## config.mk

```make
export PLATFORM = ihp-sg13g2
export DESIGN_NAME = mem_word_loader
export DESIGN_NICKNAME = d
export VERILOG_FILES = /design/src/rtl/mem_word_loader_pkg.sv /design/src/rtl/mem_word_loader.sv
export SDC_FILE = /design/constraint.sdc
export NUM_CORES = 1
export LEC_CHECK = 0
export BUFFER_PORTS_ARGS = -buffer_cell sg13g2_buf_4
export CORE_MARGIN = 17
export CORE_UTILIZATION = 30
export DETAILED_ROUTE_END_ITERATION = 16
export GPL_TIMING_DRIVEN = 0
export PLACE_DENSITY_LB_ADDON = 0.2
export REMOVE_ABC_BUFFERS = 1
export SLEW_MARGIN = 20
export SYNTH_ARGS = -nofsm -noshare
export SYNTH_HDL_FRONTEND = slang
export SYNTH_SLANG_ARGS = --single-unit
```

## constraint.sdc

```tcl
create_clock -name clock -period 1.9 [get_ports clock]
set_clock_uncertainty 0.15 [all_clocks]
set_input_delay 0.095 -clock clock [delete_from_list [all_inputs] [get_ports clock]]
set_output_delay 0.095 -clock clock [all_outputs]
set_load 0.02 [all_outputs]
```

## src/rtl/mem_word_loader_pkg.sv

```systemverilog
// Shared memory geometry, loader FSM states and the load range check.
// Imported by the word loader and by anything sharing the byte memory.
package mem_word_loader_pkg;

    localparam int MEM_DEPTH  = 2048;
    localparam int MEM_WIDTH  = 8;
    localparam int WORD_WIDTH = 2 * MEM_WIDTH;
    localparam int ADDR_WIDTH = $clog2(MEM_DEPTH);

    // Depth widened by two bits so base + 2*count never wraps.
    localparam logic [ADDR_WIDTH+1:0] DEPTH_X = (ADDR_WIDTH + 2)'(MEM_DEPTH);

    typedef enum logic [2:0] {
        ST_IDLE,
        ST_CHECK,
        ST_WAIT_WORD,
        ST_WR_HI,
        ST_WR_LO,
        ST_FIN
    } state_e;

    // A load is rejected if it starts on an odd byte or runs past the end.
    function automatic logic load_bad(
        input logic [ADDR_WIDTH-1:0] base,
        input logic [ADDR_WIDTH-1:0] cnt
    );
        logic [ADDR_WIDTH+1:0] end_x;
        end_x = {2'b00, base} + {1'b0, cnt, 1'b0};
        return base[0] || (end_x > DEPTH_X);
    endfunction

endpackage

```

## src/rtl/mem_word_loader.sv

```systemverilog
// Word loader: streams 16-bit words into byte memory, high byte first,
// and holds the CPU in reset until a load finishes without error.
module mem_word_loader
    import mem_word_loader_pkg::*;
(
    input  logic                  clock,
    input  logic                  nrst,
    input  logic                  start,
    input  logic [ADDR_WIDTH-1:0] base_addr,
    input  logic [ADDR_WIDTH-1:0] word_count,
    input  logic                  in_valid,
    input  logic [WORD_WIDTH-1:0] in_word,
    output logic                  in_ready,
    output logic                  mem_wr_en,
    output logic [ADDR_WIDTH-1:0] mem_addr,
    output logic [MEM_WIDTH-1:0]  mem_wr_data,
    output logic                  busy,
    output logic                  done,
    output logic                  err,
    output logic                  cpu_nrst
);

    state_e                state_q, state_d;
    logic [ADDR_WIDTH-1:0] ptr_q, ptr_d;
    logic [ADDR_WIDTH-1:0] count_q, count_d;
    logic [WORD_WIDTH-1:0] word_q, word_d;
    logic                  in_ready_q, in_ready_d;
    logic                  wr_en_q, wr_en_d;
    logic [ADDR_WIDTH-1:0] addr_q, addr_d;
    logic [MEM_WIDTH-1:0]  data_q, data_d;
    logic                  busy_q, busy_d;
    logic                  done_q, done_d;
    logic                  err_q, err_d;
    logic                  cpu_nrst_q, cpu_nrst_d;

    // State and registered outputs; reset drops everything to idle.
    always_ff @(posedge clock or negedge nrst) begin
        if (!nrst) begin
            state_q    <= ST_IDLE;
            ptr_q      <= '0;
            count_q    <= '0;
            word_q     <= '0;
            in_ready_q <= 1'b0;
            wr_en_q    <= 1'b0;
            addr_q     <= '0;
            data_q     <= '0;
            busy_q     <= 1'b0;
            done_q     <= 1'b0;
            err_q      <= 1'b0;
            cpu_nrst_q <= 1'b0;
        end else begin
            state_q    <= state_d;
            ptr_q      <= ptr_d;
            count_q    <= count_d;
            word_q     <= word_d;
            in_ready_q <= in_ready_d;
            wr_en_q    <= wr_en_d;
            addr_q     <= addr_d;
            data_q     <= data_d;
            busy_q     <= busy_d;
            done_q     <= done_d;
            err_q      <= err_d;
            cpu_nrst_q <= cpu_nrst_d;
        end
    end

    // Next state plus next output values, so every output is a flop.
    always_comb begin
        state_d    = state_q;
        ptr_d      = ptr_q;
        count_d    = count_q;
        word_d     = word_q;
        in_ready_d = 1'b0;
        wr_en_d    = 1'b0;
        addr_d     = addr_q;
        data_d     = data_q;
        busy_d     = busy_q;
        done_d     = 1'b0;
        err_d      = err_q;
        cpu_nrst_d = cpu_nrst_q;
        unique case (state_q)
            ST_IDLE: begin
                if (start) begin
                    ptr_d      = base_addr;
                    count_d    = word_count;
                    err_d      = 1'b0;
                    busy_d     = 1'b1;
                    cpu_nrst_d = 1'b0;
                    state_d    = ST_CHECK;
                end
            end
            ST_CHECK: begin
                if (load_bad(ptr_q, count_q)) begin
                    err_d   = 1'b1;
                    done_d  = 1'b1;
                    state_d = ST_FIN;
                end else if (count_q == '0) begin
                    done_d  = 1'b1;
                    state_d = ST_FIN;
                end else begin
                    in_ready_d = 1'b1;
                    state_d    = ST_WAIT_WORD;
                end
            end
            ST_WAIT_WORD: begin
                if (in_valid && in_ready_q) begin
                    word_d  = in_word;
                    wr_en_d = 1'b1;
                    addr_d  = ptr_q;
                    data_d  = in_word[WORD_WIDTH-1 -: MEM_WIDTH];
                    state_d = ST_WR_HI;
                end else begin
                    in_ready_d = 1'b1;
                end
            end
            ST_WR_HI: begin
                wr_en_d = 1'b1;
                addr_d  = ptr_q + ADDR_WIDTH'(1);
                data_d  = word_q[MEM_WIDTH-1:0];
                state_d = ST_WR_LO;
            end
            ST_WR_LO: begin
                count_d = count_q - ADDR_WIDTH'(1);
                if (count_q == ADDR_WIDTH'(1)) begin
                    done_d  = 1'b1;
                    state_d = ST_FIN;
                end else begin
                    ptr_d      = ptr_q + ADDR_WIDTH'(2);
                    in_ready_d = 1'b1;
                    state_d    = ST_WAIT_WORD;
                end
            end
            ST_FIN: begin
                busy_d     = 1'b0;
                cpu_nrst_d = ~err_q;
                state_d    = ST_IDLE;
            end
            default: begin
                state_d = ST_IDLE;
            end
        endcase
    end

    assign in_ready    = in_ready_q;
    assign mem_wr_en   = wr_en_q;
    assign mem_addr    = addr_q;
    assign mem_wr_data = data_q;
    assign busy        = busy_q;
    assign done        = done_q;
    assign err         = err_q;
    assign cpu_nrst    = cpu_nrst_q;

endmodule

```

Word level (Yosys, flattened, before mapping)
Cells that the tools add are included.
Widths: inputs -> output; s select.
{ "totals": {"out_inout_bits": 25, "in_bits": 42, "reg_bits": 58, "wordCells": 75} }
{ "classes": {"reduce_logical": 15, "n_bitwise": 1, "muxes": 32, "eq_ne": 10, "order_cmp": 1, "n_addsub": 4} }
{ "op_table": {"columns": ["op", "count"], "rows": [
  ["$pmux 11 s2", 3],
  ["$mux 11", 4],
  ["$pmux 8 s2", 1],
  ["$mux 3", 5],
  ["$pmux 3 s5", 1],
  ["$add 11x12->13", 1],
  ["$gt 13x12->1 const B", 1],
  ["$add 11x1->11 const B", 1],
  ["$add 11x2->11 const B", 1],
  ["$eq 11x1->1 const B", 1],
  ["$logic_not 11->1", 1],
  ["$mux 1", 11],
  ["$sub 11x1->11 const B", 1],
  ["$pmux 1 s2", 5],
  ["$reduce_and 2->1", 5],
  ["$mux 8", 1],
  ["$ne 2x2->1 const B", 4],
  ["$reduce_bool 2->1", 4],
  ["$eq 3x2->1 const B", 2],
  ["$eq 3x3->1 const B", 2],
  ["$reduce_and 3->1", 2],
  ["$eq 3x1->1 const B", 1],
  ["$logic_not 3->1", 1],
  ["$pmux 1 s3", 1],
  ["other kinds (3)", 3]
]} }

Longest topological paths before layout
Gate-level depths: netlist of the first run.
{ "logic_depth": {"word_depth": 5, "depth_mapped": 10, "mapped_depth_nobuf": 8} }

Least setup slack after synthesis of the first run
OpenSTA, ideal clock, no wires.
{ "synth_timing": {"kind": "register -> register", "startpoint": "reg ptr_q[1]", "endpoint": "reg state_q[2]", "setup_time_ns": 0.119, "stages_incl_launch_ff": 11, "slack_ns": 0.216, "required_time_ns": 1.631, "arrival_ns": 1.415, "period_less_slack_ns": 1.684, "path_buffers": 2, "path_cell_list": "dfrbpq_1 buf_16 a22oi_1 o21ai_1 a221oi_1 buf_4 o21ai_1 a21o_1 a221oi_1 a22oi_1 a21o_1"} }
{ "synth_via": {"elab_chain_len": 5} }
{ "synth_rtl": {"columns": ["element", "line_no", "source"], "rows": [
  ["from (decl)", "mem_word_loader.sv:24", "logic [ADDR_WIDTH-1:0] ptr_q, ptr_d;"],
  ["from (signal assigned)", "mem_word_loader.sv:53", "ptr_q <= ptr_d;"],
  ["$add 11x12->13", "mem_word_loader_pkg.sv:28", "end_x = {2'b00, base} + {1'b0, cnt, 1'b0};"],
  ["$gt 13x12->1", "mem_word_loader_pkg.sv:29", "return base[0] || (end_x > DEPTH_X);"],
  ["$logic_or 1x1->1", "mem_word_loader_pkg.sv:29", null],
  ["$mux 3", "mem_word_loader.sv:93", "if (load_bad(ptr_q, count_q)) begin"],
  ["$pmux 3 s5", "mem_word_loader.sv:81", "unique case (state_q)"],
  ["to (signal assigned)", "mem_word_loader.sv:52", "state_q <= state_d;"],
  ["to (decl)", "mem_word_loader.sv:23", "state_e state_q, state_d;"]
]} }
Every way passes these cells.
A chain may end at the register's enable or synchronous reset.

Worst setup path after layout of the first run
Ends and elaborated chain as after synthesis.

==> results by group, run 1 <==
Routing
  – Starting DRC count in detailed routing: 174
  – DRC viols: 0
  – Vias per cell: 5.946
  – Drt total wl: 15270 microns
  – WL/cell: around 26 microns
  – Metal2 Routed Length: 8243 microns
  – Via count: 3520
  – Metal4 wire length: 397 microns
  – Metal3 Wirelength: 6628 microns
  – DR pass1 iterations: 4
  – Routed Antenna Nets: 0

Power
  – Pwr dens: 764.0 mW/mm^2
  – Power share of the sequential group: around two fifths
  – Combinational share of power: a little over a third
  – Sw Ratio: 31.25%
  – Max VDD drop: 6652 uV
  – Internal: 0.004758 W
  – Leakage power: 835.8 nW
  – Power share of the clock group: about a quarter
  – Pwr Total: 0.006922 W
  – P_sw: 0.002163 W

Floorplan
  – Die Wd: 183.1 microns
  – Rows: 38
  – Die H: 183.1 microns
  – Initial Utilization: 31.22%
  – Core area: roughly 0.021 sq mm
  – # IOs: 67
  – Tap Cells: 0
  – Die area: 0.03354 sq mm

Finish
  – NumNets Final: 630
  – Layout Area Growth over Synthesis: 35.78%
  – Ant diodes: 0
  – Share of cells above drive strength 1: between 10% and 20%
  – Post-route non-filler standard cell count: 592

Clocking
  – CTS max path bufs: 2
  – CTS Root Cell: buf_8
  – Num Clock Sinks: between 50 and 60
  – Clock transition at path regs: approximately 0.030 ns
  – H-tree depth: 4
  – CTS buffer count: 17
  – CTS tree: done
  – Worst-skew pair later-pin latency: 0.29 ns

Critical path
  – Crit-path max FO: 6
  – WP data arrival: 1.85 ns
  – Worst EP required: 1.92 ns
  – Setup CP Type: flip-flop to flip-flop
  – CP Launch Type: flip-flop
  – Worst Setup End Kind: flip-flop

Global route
  – First-pass GRT wire length: 23860 microns
  – Total track usage: 6.227%
  – Initial antenna violation count: 0
  – Largest net degree at the start of global routing: 17
  – Congestion Overflow GR: 0
  – Vias in the first global route: 3651

STA
  – Final setup margin: between 0.07 and 0.08 ns
  – Final worst path period need: 1.827 ns
  – RSZ-0062 raised after global routing: yes
  – Worst-margin pin slew: around 0.75 ns
  – Max Clock Freq: between 0.5 and 0.6 GHz
  – # setup viols final: 0
  – Hold_ws: 0.03535 ns
  – Final Slew Violations: 0
  – Tcrit/Tclk final: a little over nine tenths
  – Max-fanout violation count: 1
  – Endpoints failing hold: 0
  – Normalized max-slew margin: 70.01%

Status
  – Status: finished, violations left
  – Failing checks: fanout limit

Synthesis
  – Post-synth cell types: 32
  – Mapped Cells: approximately 450
  – Mapped Area: 0.006673 sq mm
  – Yosys reg bits: 58
  – Mean post-synth cell area: between 10 and 15 sq um
  – YS warnings: 1
  – Dominant synthesized flop cell: dfrbpq_1
  – Area leader, netlist: dfrbpq_1
  – Synth area leaders: dfrbpq_1 (43%), o21ai_1 (9.1%), nand2_1 (5.4%)
  – Post-synth top area share: 42.58%
  – Sequential fraction of the synthesis area: 42.58%

Placed design
  – Placed insts: around 520
  – DP HPWL: between 10000 and 15000 microns
  – Final Wtd Congestion: 0.4691
  – Number of port buffers: 66
  – Post-place setup slack: -0.5923 ns

Worst hold path
  – Hold Crit Class: primary input to flip-flop

Job
  – Max-Cap Viols: 0
==> cell usage in the layout, fill, tap and decap left out, types with 2 or more instances in the layout <==
cell / netlist / routed
nand2_1: 50 / 50
buf_1: 26 / 45
buf_8: 8 / 3
nor2_2: 0 / 2
xor2_1: 5 / 5
inv_1: 16 / 22
a221oi_1: 5 / 5
buf_16: 2 / 16
and2_1: 13 / 12
a21o_1: 11 / 11
o21ai_1: 67 / 67
nor2b_1: 6 / 5
dlygate4sd3_1: 0 / 40
dfrbpq_2: 0 / 4
nand2b_1: 11 / 11
a21oi_1: 33 / 33
dfrbpq_1: 58 / 54
and3_1: 4 / 4
or2_1: 5 / 5
nand3b_1: 3 / 3
xnor2_1: 13 / 13
a22oi_1: 12 / 12
nand3_1: 21 / 21
mux2_1: 9 / 9
nor4_2: 1 / 2
nor2_1: 35 / 33
nor3_2: 0 / 2
buf_2: 6 / 6
nand4_1: 5 / 5
nor3_1: 16 / 14
buf_4: 2 / 71
==> critical path, stage by stage (launching register included) <==
cell and delay (ns):
dfrbpq_2 0.19, buf_8 0.08, a22oi_1 0.13, buf_1 0.11, nor3_2 0.04, a221oi_1 0.08, buf_2 0.15, xnor2_1 0.10
nand3_1 0.10, a221oi_1 0.17, buf_2 0.12, a22oi_1 0.07, buf_4 0.11, a21o_1 0.11
==> layer usage <==
layer / track usage (%) / share of wire (%) / up-vias
Metal5: 0 / 0 / -
Metal4: 0.2132 / 2.6 / 0
Metal3: 9.880 / 43 / 76
Metal2: 15.44 / 54 / 1578
Metal1: - / - / 1866
==> logic make-up (layout without fill, tap and decap cells) <==
| family | Yosys count | count (layout) | share of synthesized area, % |
|---|---|---|---|
| compound gates | 129 | 129 | 18.95 |
| xor+xnor | 18 | 18 | 3.915 |
| buf+inv | 60 | 203 | 9.571 |
| flops | 58 | 58 | 42.58 |
| mux | 10 | 10 | 2.746 |
| simple gates | 174 | 174 | 22.24 |
==> power by group through the flow <==
| stage | logic, W | clock network [W] | registers, W |
|---|---|---|---|
| 2_1_floorplan | 0.00121 | 0 | 0.00282 |
| 3_3_place_gp | 0.00192 | 0 | 0.00282 |
| 3_5_place_dp | 0.00225 | 0 | 0.00269 |
| 4_1_cts | 0.00236 | 0.00178 | 0.00270 |
| 5_1_grt | 0.00274 | 0.00184 | 0.00276 |
| 6_report | 0.00246 | 0.00176 | 0.00270 |
==> state kept, by name, indices dropped and copies added (netlist names) <==
register / count
mem_wr_en: 1
in_ready: 1
count_q: 11
word_q: 8
done: 1
cpu_nrst: 1
busy: 1
err: 1
mem_addr: 11
mem_wr_data: 8
state_q: 3
ptr_q: 11
==> area by class of cell <==
| type | count | area [sq um] |
|---|---|---|
| clock buffers | 17 | 749.3 |
| clock inverters | 6 | 32.66 |
| fillers | 1330 | 12310 |
| inverters | 16 | 87.09 |
| multi-input cells | 331 | 3231 |
| flip-flops and latches | 58 | 2849 |
| repair buffers | 164 | 2112 |
==> path summary, 6_finish.rpt <==
kind / cells after the start / startpoint / slack, ns / to
max: 13 / ptr_q[1] / 0.07 / state_q[2]
min: 5 / in_valid / 0.04 / in_ready
max reg2reg: 13 / ptr_q[1] / 0.07 / state_q[2]
min reg2reg: 2 / mem_addr[9] / 0.13 / mem_addr[9]
max in group asynchronous: 4 / nrst / 0.93 / mem_wr_data[7]
min in group asynchronous: 2 / nrst / 0.07 / ptr_q[10]
==> per-stage QoR <==
stage	utilization, %	cell area (sq um)	setup TNS (ns)
detailed placement	34.62	7399	-9.109
floorplan	-	6122	0
finish	42.39	9061	0
CTS	41.68	8909	0
global route	42.39	9061	-0.3817
global placement	33.12	7080	-7.781
==> cell usage after synthesis, types with 6 or more instances <==
library cell / instances
a21o_1: 11
a21oi_1: 33
a22oi_1: 12
and2_1: 13
buf_1: 26
buf_2: 6
buf_8: 8
dfrbpq_1: 58
inv_1: 16
mux2_1: 9
nand2_1: 50
nand2b_1: 11
nand3_1: 21
nor2_1: 35
nor2b_1: 6
nor3_1: 16
o21ai_1: 67
xnor2_1: 13
==> timing repair <==
| item | 4_1_cts | 5_1_grt |
|---|---|---|
| gates cloned | 0 | 0 |
| endpoints found under the hold margin | 38 | 0 |
| resized for setup | 11 | 17 |
| setup endpoints to repair | 26 | 20 |
| pin swaps | 5 | 7 |
| hold buffers | 40 | 0 |
| setup buffers | 6 | 9 |
Note: power is estimated with default switching activity, not from simulation.
==> inputs of run 2 (changes only) <==
Settings changed: ABC_AREA set to 1, PLACE_DENSITY_LB_ADDON 0.2 to 0.25.
==> results by group, run 2 <==
Global route
  – Largest net degree at the start of global routing: 17 (unchanged)
  – First-pass GRT wire length: 21260 microns (-11%)
  – Vias in the first global route: 3415 (-6.5%)
  – Initial antenna violation count: 0 (unchanged)
  – Congestion Overflow GR: 0 (unchanged)
  – Total track usage: 6.035% (-0.19 points)

Synthesis
  – Post-synth top area share: 47.03% (+4.5 points)
  – Dominant synthesized flop cell: dfrbpq_1
  – Post-synth cell types: 21 (-34%)
  – Synth area leaders: dfrbpq_1 (47%), nand2_1 (8.8%), inv_1 (6.6%)
  – Post-synthesis compound-gate area fraction: 15.58% (-3.4 points)
  – Area leader, netlist: dfrbpq_1
  – XOR/XNOR Fraction of Synth Area: 3.123% (-0.79 points)
  – Sequential fraction of the synthesis area: 47.03% (+4.5 points)
  – Mapped Area: 0.006042 sq mm (-9.5%)
  – Mux contribution to synthesized area: 2.403% (-0.34 points)
  – YS warnings: 1 (unchanged)
  – Post-synth top cells: inv_1 (73), nand2_1 (73), dfrbpq_1 (58)
  – Largest family of logic cells by synthesized area: simple AND/OR/NAND/NOR gates
  – Yosys reg bits: 58 (unchanged)
  – Simple-Gate Fraction of Synth Area: 23.97% (+1.7 points)
  – Mapped Cells: 443 (-1.3%)
  – Mean post-synth cell area: 13.64 sq um (-8.2%)

Floorplan
  – Rows: 37 (-2.6%)
  – Core area: 0.01980 sq mm (-7.3%)
  – Initial Utilization: 30.51% (-0.71 points)
  – Die H: 175.9 microns (-3.9%)
  – Die area: 0.03095 sq mm (-7.7%)
  – Die Wd: 175.9 microns (-3.9%)
  – Tap Cells: 0 (unchanged)
  – # IOs: 67 (unchanged)

Routing
  – DRC viols: 0 (unchanged)
  – Drt total wl: 13270 microns (-13%)
  – Vias per cell: 5.548 (-6.7%)
  – Starting DRC count in detailed routing: 147 (-16%)
  – DR pass1 iterations: 4 (unchanged)
  – Routed Antenna Nets: 0 (unchanged)
  – Via count: 3323 (-5.6%)
  – WL/cell: 22.15 microns (-14%)

Finish
  – Fillers: 1215 (-8.6%)
  – Commonest non-fill, non-tap cells in the layout: inv_1 (76), nand2_1 (72), buf_4 (70), dfrbpq_1 (53), o21ai_1 (42)
  – Share of cells above drive strength 1: 20.37% (+1.6 points)
  – Most common cell after layout, fill and taps aside: inv_1
  – Final Util: 44.20% (+1.8 points)
  – Ant diodes: 0 (unchanged)
  – Layout Area Growth over Synthesis: 44.86%
  – NumNets Final: 637 (+1.1%)
  – Post-route cell area: 0.008753 sq mm (-3.4%)
  – Post-route non-filler standard cell count: 599 (+1.2%)

Power
  – Pwr Total: 0.006864 W (-0.84%)
  – Pwr dens: 784.2 mW/mm^2 (+2.7%)
  – Leakage power: 756.9 nW (-9.4%)
  – Max VDD drop: 23980 uV (+260%)

Worst hold path
  – WHS Path Cells: 2 (-3)
  – Hold Crit Class: flip-flop to flip-flop

Critical path
  – Crit-path max FO: 4 (-2)
  – R2R cell count: 20 (+7)
  – CP Launch Type: flip-flop
  – Setup CP Type: flip-flop to flip-flop
  – Worst EP required: 1.92 ns (about the same)
  – Worst Setup End Kind: flip-flop
  – WP data arrival: 1.88 ns (+0.03 ns)

Job
  – Max-Cap Viols: 0 (unchanged)

Clocking
  – Worst-skew pair later-pin latency: 0.29 ns (about the same)
  – Clock transition at path regs: 0.03 ns (about the same)
  – CTS buffer count: 17 (unchanged)
  – CTS tree: done
  – Num Clock Sinks: 58 (unchanged)
  – H-tree depth: 4 (unchanged)
  – CTS Root Cell: buf_8
  – CTS max path bufs: 2 (unchanged)

STA
  – Worst-margin pin slew: 0.3900 ns (-0.3619 ns)
  – RSZ-0062 raised after global routing: yes
  – Final Slew Violations: 0 (unchanged)
  – Endpoints failing hold: 0 (unchanged)
  – Normalized max-slew margin: 84.45% (+14 points)
  – Tcrit/Tclk final: 97.79% (+1.6 points)
  – # setup viols final: 0 (unchanged)
  – Final worst path period need: 1.858 ns (+0.03059 ns)
  – Max-fanout violation count: 1 (unchanged)
  – Max Clock Freq: 0.5382 GHz (-1.6%)

Status
  – Status: finished, violations left
  – Failing checks: fanout limit

Placed design
  – Area post-placement: 0.007160 sq mm (-3.2%)
  – Placed insts: 531 (+3.1%)
  – Final Wtd Congestion: 0.4781 (+1.9%)
  – Number of port buffers: 66 (unchanged)
  – DP HPWL: 10450 microns (-8.7%)
run 2: changes by cell type in the layout (fill, tap and decap cells not counted), moves of 7 or more:
cell,before,now
o21ai_1,67,42
buf_1,45,27
a21o_1,11,4
nand2_1,50,72
nand2_2,0,8
nor3_1,14,7
inv_1,22,76
and2_1,12,0
nor2_1,33,41
run 2: worst max-delay path, cell delays in order (launching register included):
cell      delay [ns]
dfrbpq_2        0.21
nand2_2         0.05
o21ai_1         0.10
buf_2           0.11
nand2_2         0.05
nand3_1         0.04
nand3_1         0.14
nand2_2         0.07
nand3_1         0.10
nand2_1         0.06
nand2_2         0.06
nand2_2         0.03
nand3_1         0.08
nor2_1          0.07
nand2_1         0.07
nand2_2         0.05
nand3_1         0.11
nand2_2         0.06
nand2_2         0.06
nor2b_2         0.05
nor2b_1         0.03
run 2: timing repair:
item,CTS,global route
pin swaps,1,6
setup buffers,1,7
resized for setup,18,17
gates cloned,0,0
setup endpoints to repair,24,21
hold buffers,40,0
hold endpoints to repair,41,0
run 2: kinds of logic (layout without fill, tap and decap cells):
logic type / Yosys count / count (layout)
xor+xnor: 13 / 13
simple gates: 181 / 181
compound gates: 99 / 99
flops: 58 / 58
buf+inv: 84 / 240
mux: 8 / 8
run 2: routing by layer:
| metal | up-vias | track usage, % | wire length (microns) |
|---|---|---|---|
| Metal1 | 1785 | - | - |
| Metal2 | 1482 | 15.12 | 7201 |
| Metal3 | 56 | 9.626 | 5846 |
| Metal4 | 0 | 0 | 222 |
| Metal5 | - | 0 | 0 |
run 2: cell type report:
cell class                      count  area [sq um]  area share [%]
Sequential cell                    58          2850           32.57
Multi-Input combinational cell    301          2774           31.70
Timing Repair Buffer              144          1943           22.20
Clock buffer                       17         749.3           8.561
Inverter                           73         402.8           4.602
Clock inverter                      6         32.66          0.3731
run 2: final timing paths:
path / startpoint / to / slack, ns
max: ptr_q[1] / state_q[0] / 0.04
min: mem_addr[10] / mem_addr[10] / 0.15
max reg2reg: ptr_q[1] / state_q[0] / 0.04
min reg2reg: mem_addr[10] / mem_addr[10] / 0.15
max in group asynchronous: nrst / mem_addr[5] / 1.06
min in group asynchronous: nrst / word_q[3] / 0.19
run 2: through the flow:
step / TNS, ns / hold WS [ns] / setup slack, ns
floorplan: -0.04686 / 0.04201 / -0.04040
global placement: -15.93 / 0.1241 / -0.8019
detailed placement: -7.804 / 0.1366 / -0.5872
CTS: 0 / 0.1525 / 0.00003886
global route: -0.4503 / 0.1632 / -0.1114
finish: 0 / 0.1484 / 0.04208
run 2: where the power goes:
part | total [W] | internal (W) | switching [W]
registers | 0.00271 | 0.00243 | 0.000283
clock network | 0.00174 | 0.00127 | 0.000473
logic | 0.00241 | 0.00105 | 0.00136
==> inputs of run 3 (changes only) <==
==> constraint.sdc (replaced) <==
create_clock -name clock -period 1.9 [get_ports clock]
set_clock_uncertainty 0.15 [all_clocks]
set_input_delay 0.38 -clock clock [delete_from_list [all_inputs] [get_ports clock]]
set_output_delay 0.38 -clock clock [all_outputs]
set_load 0.02 [all_outputs]
==> results by group, run 3 (synthesis results as in run 2) <==
Power
  – Pwr dens: 839.5 mW/mm^2 (+7.1%)
  – Sw Ratio: 30.77% (about the same)
  – Power share of the sequential group: 39.8% (+0.3 points)
  – Internal: 0.004707 W (-0.93%)
  – Leakage power: 783.6 nW (+3.5%)
  – P_sw: 0.002093 W (-0.96%)
  – Pwr Total: 0.006800 W (-0.94%)
  – Combinational share of power: 34.6% (-0.5 points)
  – Power share of the clock group: 25.6% (+0.3 points)
  – Max VDD drop: 19840 uV (-17%)

Global route
  – Initial antenna violation count: 0 (unchanged)
  – Vias in the first global route: 3240 (-5.1%)
  – Largest net degree at the start of global routing: 17 (unchanged)
  – Total track usage: 5.840% (-0.19 points)
  – Congestion Overflow GR: 0 (unchanged)
  – First-pass GRT wire length: 20370 microns (-4.2%)

Routing
  – Vias per cell: 5.664 (+2.1%)
  – Via count: 3166 (-4.7%)
  – DRC viols: 0 (unchanged)
  – WL/cell: 23.06 microns (+4.1%)
  – Drt total wl: 12890 microns (-2.9%)
  – Starting DRC count in detailed routing: 141 (-4.1%)
  – Routed Antenna Nets: 0 (unchanged)
  – DR pass1 iterations: 4 (unchanged)

Clocking
  – CTS buffer count: 17 (unchanged)
  – CTS max path bufs: 2 (unchanged)
  – CTS Root Cell: buf_8
  – H-tree depth: 4 (unchanged)
  – Post-CTS Hold Fix Bufs: 0 (-100%)
  – Clock transition at path regs: 0.03 ns (about the same)
  – Worst-skew pair later-pin latency: 0.29 ns (about the same)
  – CTS tree: done
  – Num Clock Sinks: 58 (unchanged)

Critical path
  – R2R Setup Slk: 0.04 ns (about the same)
  – Crit-path max FO: 4 (unchanged)
  – CP max stage delay: 0.22 ns (about the same)
  – Worst EP required: 1.92 ns (about the same)
  – Most common cell on crit path: nand2_2
  – CP Launch Type: flip-flop
  – WP data arrival: 1.88 ns (about the same)
  – Crit path buf inv count: 1 (unchanged)
  – CP Cell Sequence: nor2_2, o21ai_1, buf_2, nand2_2, nand3_1, nand3_1, nand2_2, nand3_1, nand2_1, nand2_2, nand2_2, nand3_1, nor2_1, nand2_1, nand2_2, nand3_1, nand2_2, nand2_2, nor2b_2, nor2b_1
  – Worst path slowest cell: dfrbpq_1
  – Top delay family on crit path: simple AND/OR/NAND/NOR gates
  – Setup CP Type: flip-flop to flip-flop
  – Worst Setup End Kind: flip-flop
  – FF-to-FF Start: count_q[1]
  – Crit path from: count_q[1]

STA
  – Normalized max-slew margin: 84.45% (about the same)
  – Max Clock Freq: 0.5386 GHz (about the same)
  – Hold_ws: 0.1261 ns (-0.02222 ns)
  – # setup viols final: 0 (unchanged)
  – Endpoints failing hold: 0 (unchanged)
  – RSZ-0062 raised after global routing: yes
  – Tcrit/Tclk final: 97.72% (about the same)
  – Max-fanout violation count: 1 (unchanged)
  – Worst-margin pin slew: 0.3898 ns (-0.0002244 ns)
  – Final Slew Violations: 0 (unchanged)
  – Final worst path period need: 1.857 ns (-0.001241 ns)

Status
  – Status: finished, violations left
  – Failing checks: fanout limit

Finish
  – Layout Area Growth over Synthesis: 34.05%
  – Commonest non-fill, non-tap cells in the layout: inv_1 (76), nand2_1 (72), buf_4 (70), dfrbpq_1 (53), o21ai_1 (42)
  – NumNets Final: 597 (-6.3%)
  – Ant diodes: 0 (unchanged)
  – Post-route cell area: 0.008099 sq mm (-7.5%)
  – Fillers: 1256 (+3.4%)
  – Most common cell after layout, fill and taps aside: inv_1
  – Share of cells above drive strength 1: 21.82% (+1.5 points)

Floorplan
  – Die area: 0.03095 sq mm (unchanged)
  – Rows: 37 (unchanged)
  – Tap Cells: 0 (unchanged)
  – Initial Utilization: 30.51% (unchanged)
  – Die Wd: 175.9 microns (unchanged)
  – Die H: 175.9 microns (unchanged)
  – Core area: 0.01980 sq mm (unchanged)
  – # IOs: 67 (unchanged)

Placed design
  – DP HPWL: 10450 microns (unchanged)
  – Area post-placement: 0.007160 sq mm (unchanged)
  – Final Wtd Congestion: 0.4781 (unchanged)
  – Number of port buffers: 66 (unchanged)

Job
  – Max-Cap Viols: 0 (unchanged)

Worst hold path
  – Hold Crit Class: primary input to flip-flop
  – Min-delay src: base_addr[1]
run 3: cell count changes in the layout (fill, tap and decap cells not counted), sizes merged:
cell / change
dlygate4sd3: -40
run 3: final timing paths:
path                                endpoint  depth (start not counted)
worst min register to register  mem_addr[10]                          2
max in group asynchronous        mem_addr[5]                          4
worst max register to register    state_q[0]                         20
worst max-delay path              state_q[0]                         20
min in group asynchronous          word_q[3]                          3
worst min-delay path                ptr_q[1]                          3
run 3: layer usage:
metal	vias up	GRT usage [%]	routed length (microns)
Metal5	-	0	0
Metal1	1708	-	-
Metal3	44	9.480	5807
Metal2	1414	14.42	6936
Metal4	0	0	147
run 3: area by class of cell:
class / count / area [sq um] / share of cell area [%]
clock inverters: 6 / 32.66 / 0.4032
repair buffers: 104 / 1290 / 15.93
flip-flops and latches: 58 / 2850 / 35.19
inverters: 73 / 402.8 / 4.973
multi-input cells: 301 / 2774 / 34.25
clock buffers: 17 / 749.3 / 9.252
run 3: repair_timing:
| action | CTS | global route |
|---|---|---|
| setup buffers | 1 | 7 |
| resized for setup | 18 | 17 |
| setup endpoints to repair | 24 | 21 |
| pin swaps | 1 | 6 |
run 3: power groups by stage:
stage | Combinational (W) | Sequential, W | Clock, W
after CTS | 0.00229 | 0.00272 | 0.00176
after global placement | 0.00211 | 0.00272 | 0
after floorplan | 0.00137 | 0.00277 | 0
after global routing | 0.00264 | 0.00277 | 0.00182
after detailed placement | 0.00226 | 0.00271 | 0
final | 0.00235 | 0.00271 | 0.00174
run 3: worst reg2reg max path, stage delays in order (launching register included):
cell and delay, ns:
dfrbpq_1 0.22, nor2_2 0.06, o21ai_1 0.09, buf_2 0.11
nand2_2 0.05, nand3_1 0.04, nand3_1 0.14, nand2_2 0.07
nand3_1 0.10, nand2_1 0.06, nand2_2 0.06, nand2_2 0.03
nand3_1 0.08, nor2_1 0.07, nand2_1 0.07, nand2_2 0.05
nand3_1 0.11, nand2_2 0.06, nand2_2 0.06, nor2b_2 0.05
nor2b_1 0.03
run 3: per-stage QoR:
stage / instances / util, % / TNS [ns] / worst slack [ns]
after CTS: 553 / 40.32 / 0 / 0.00003886
after floorplan: 432 / - / -0.04686 / -0.04040
after global routing: 559 / 40.90 / -0.4476 / -0.1114
after detailed placement: 531 / 36.15 / -7.804 / -0.5872
final: 559 / 40.90 / 0 / 0.04333
after global placement: 498 / 34.94 / -15.93 / -0.8019
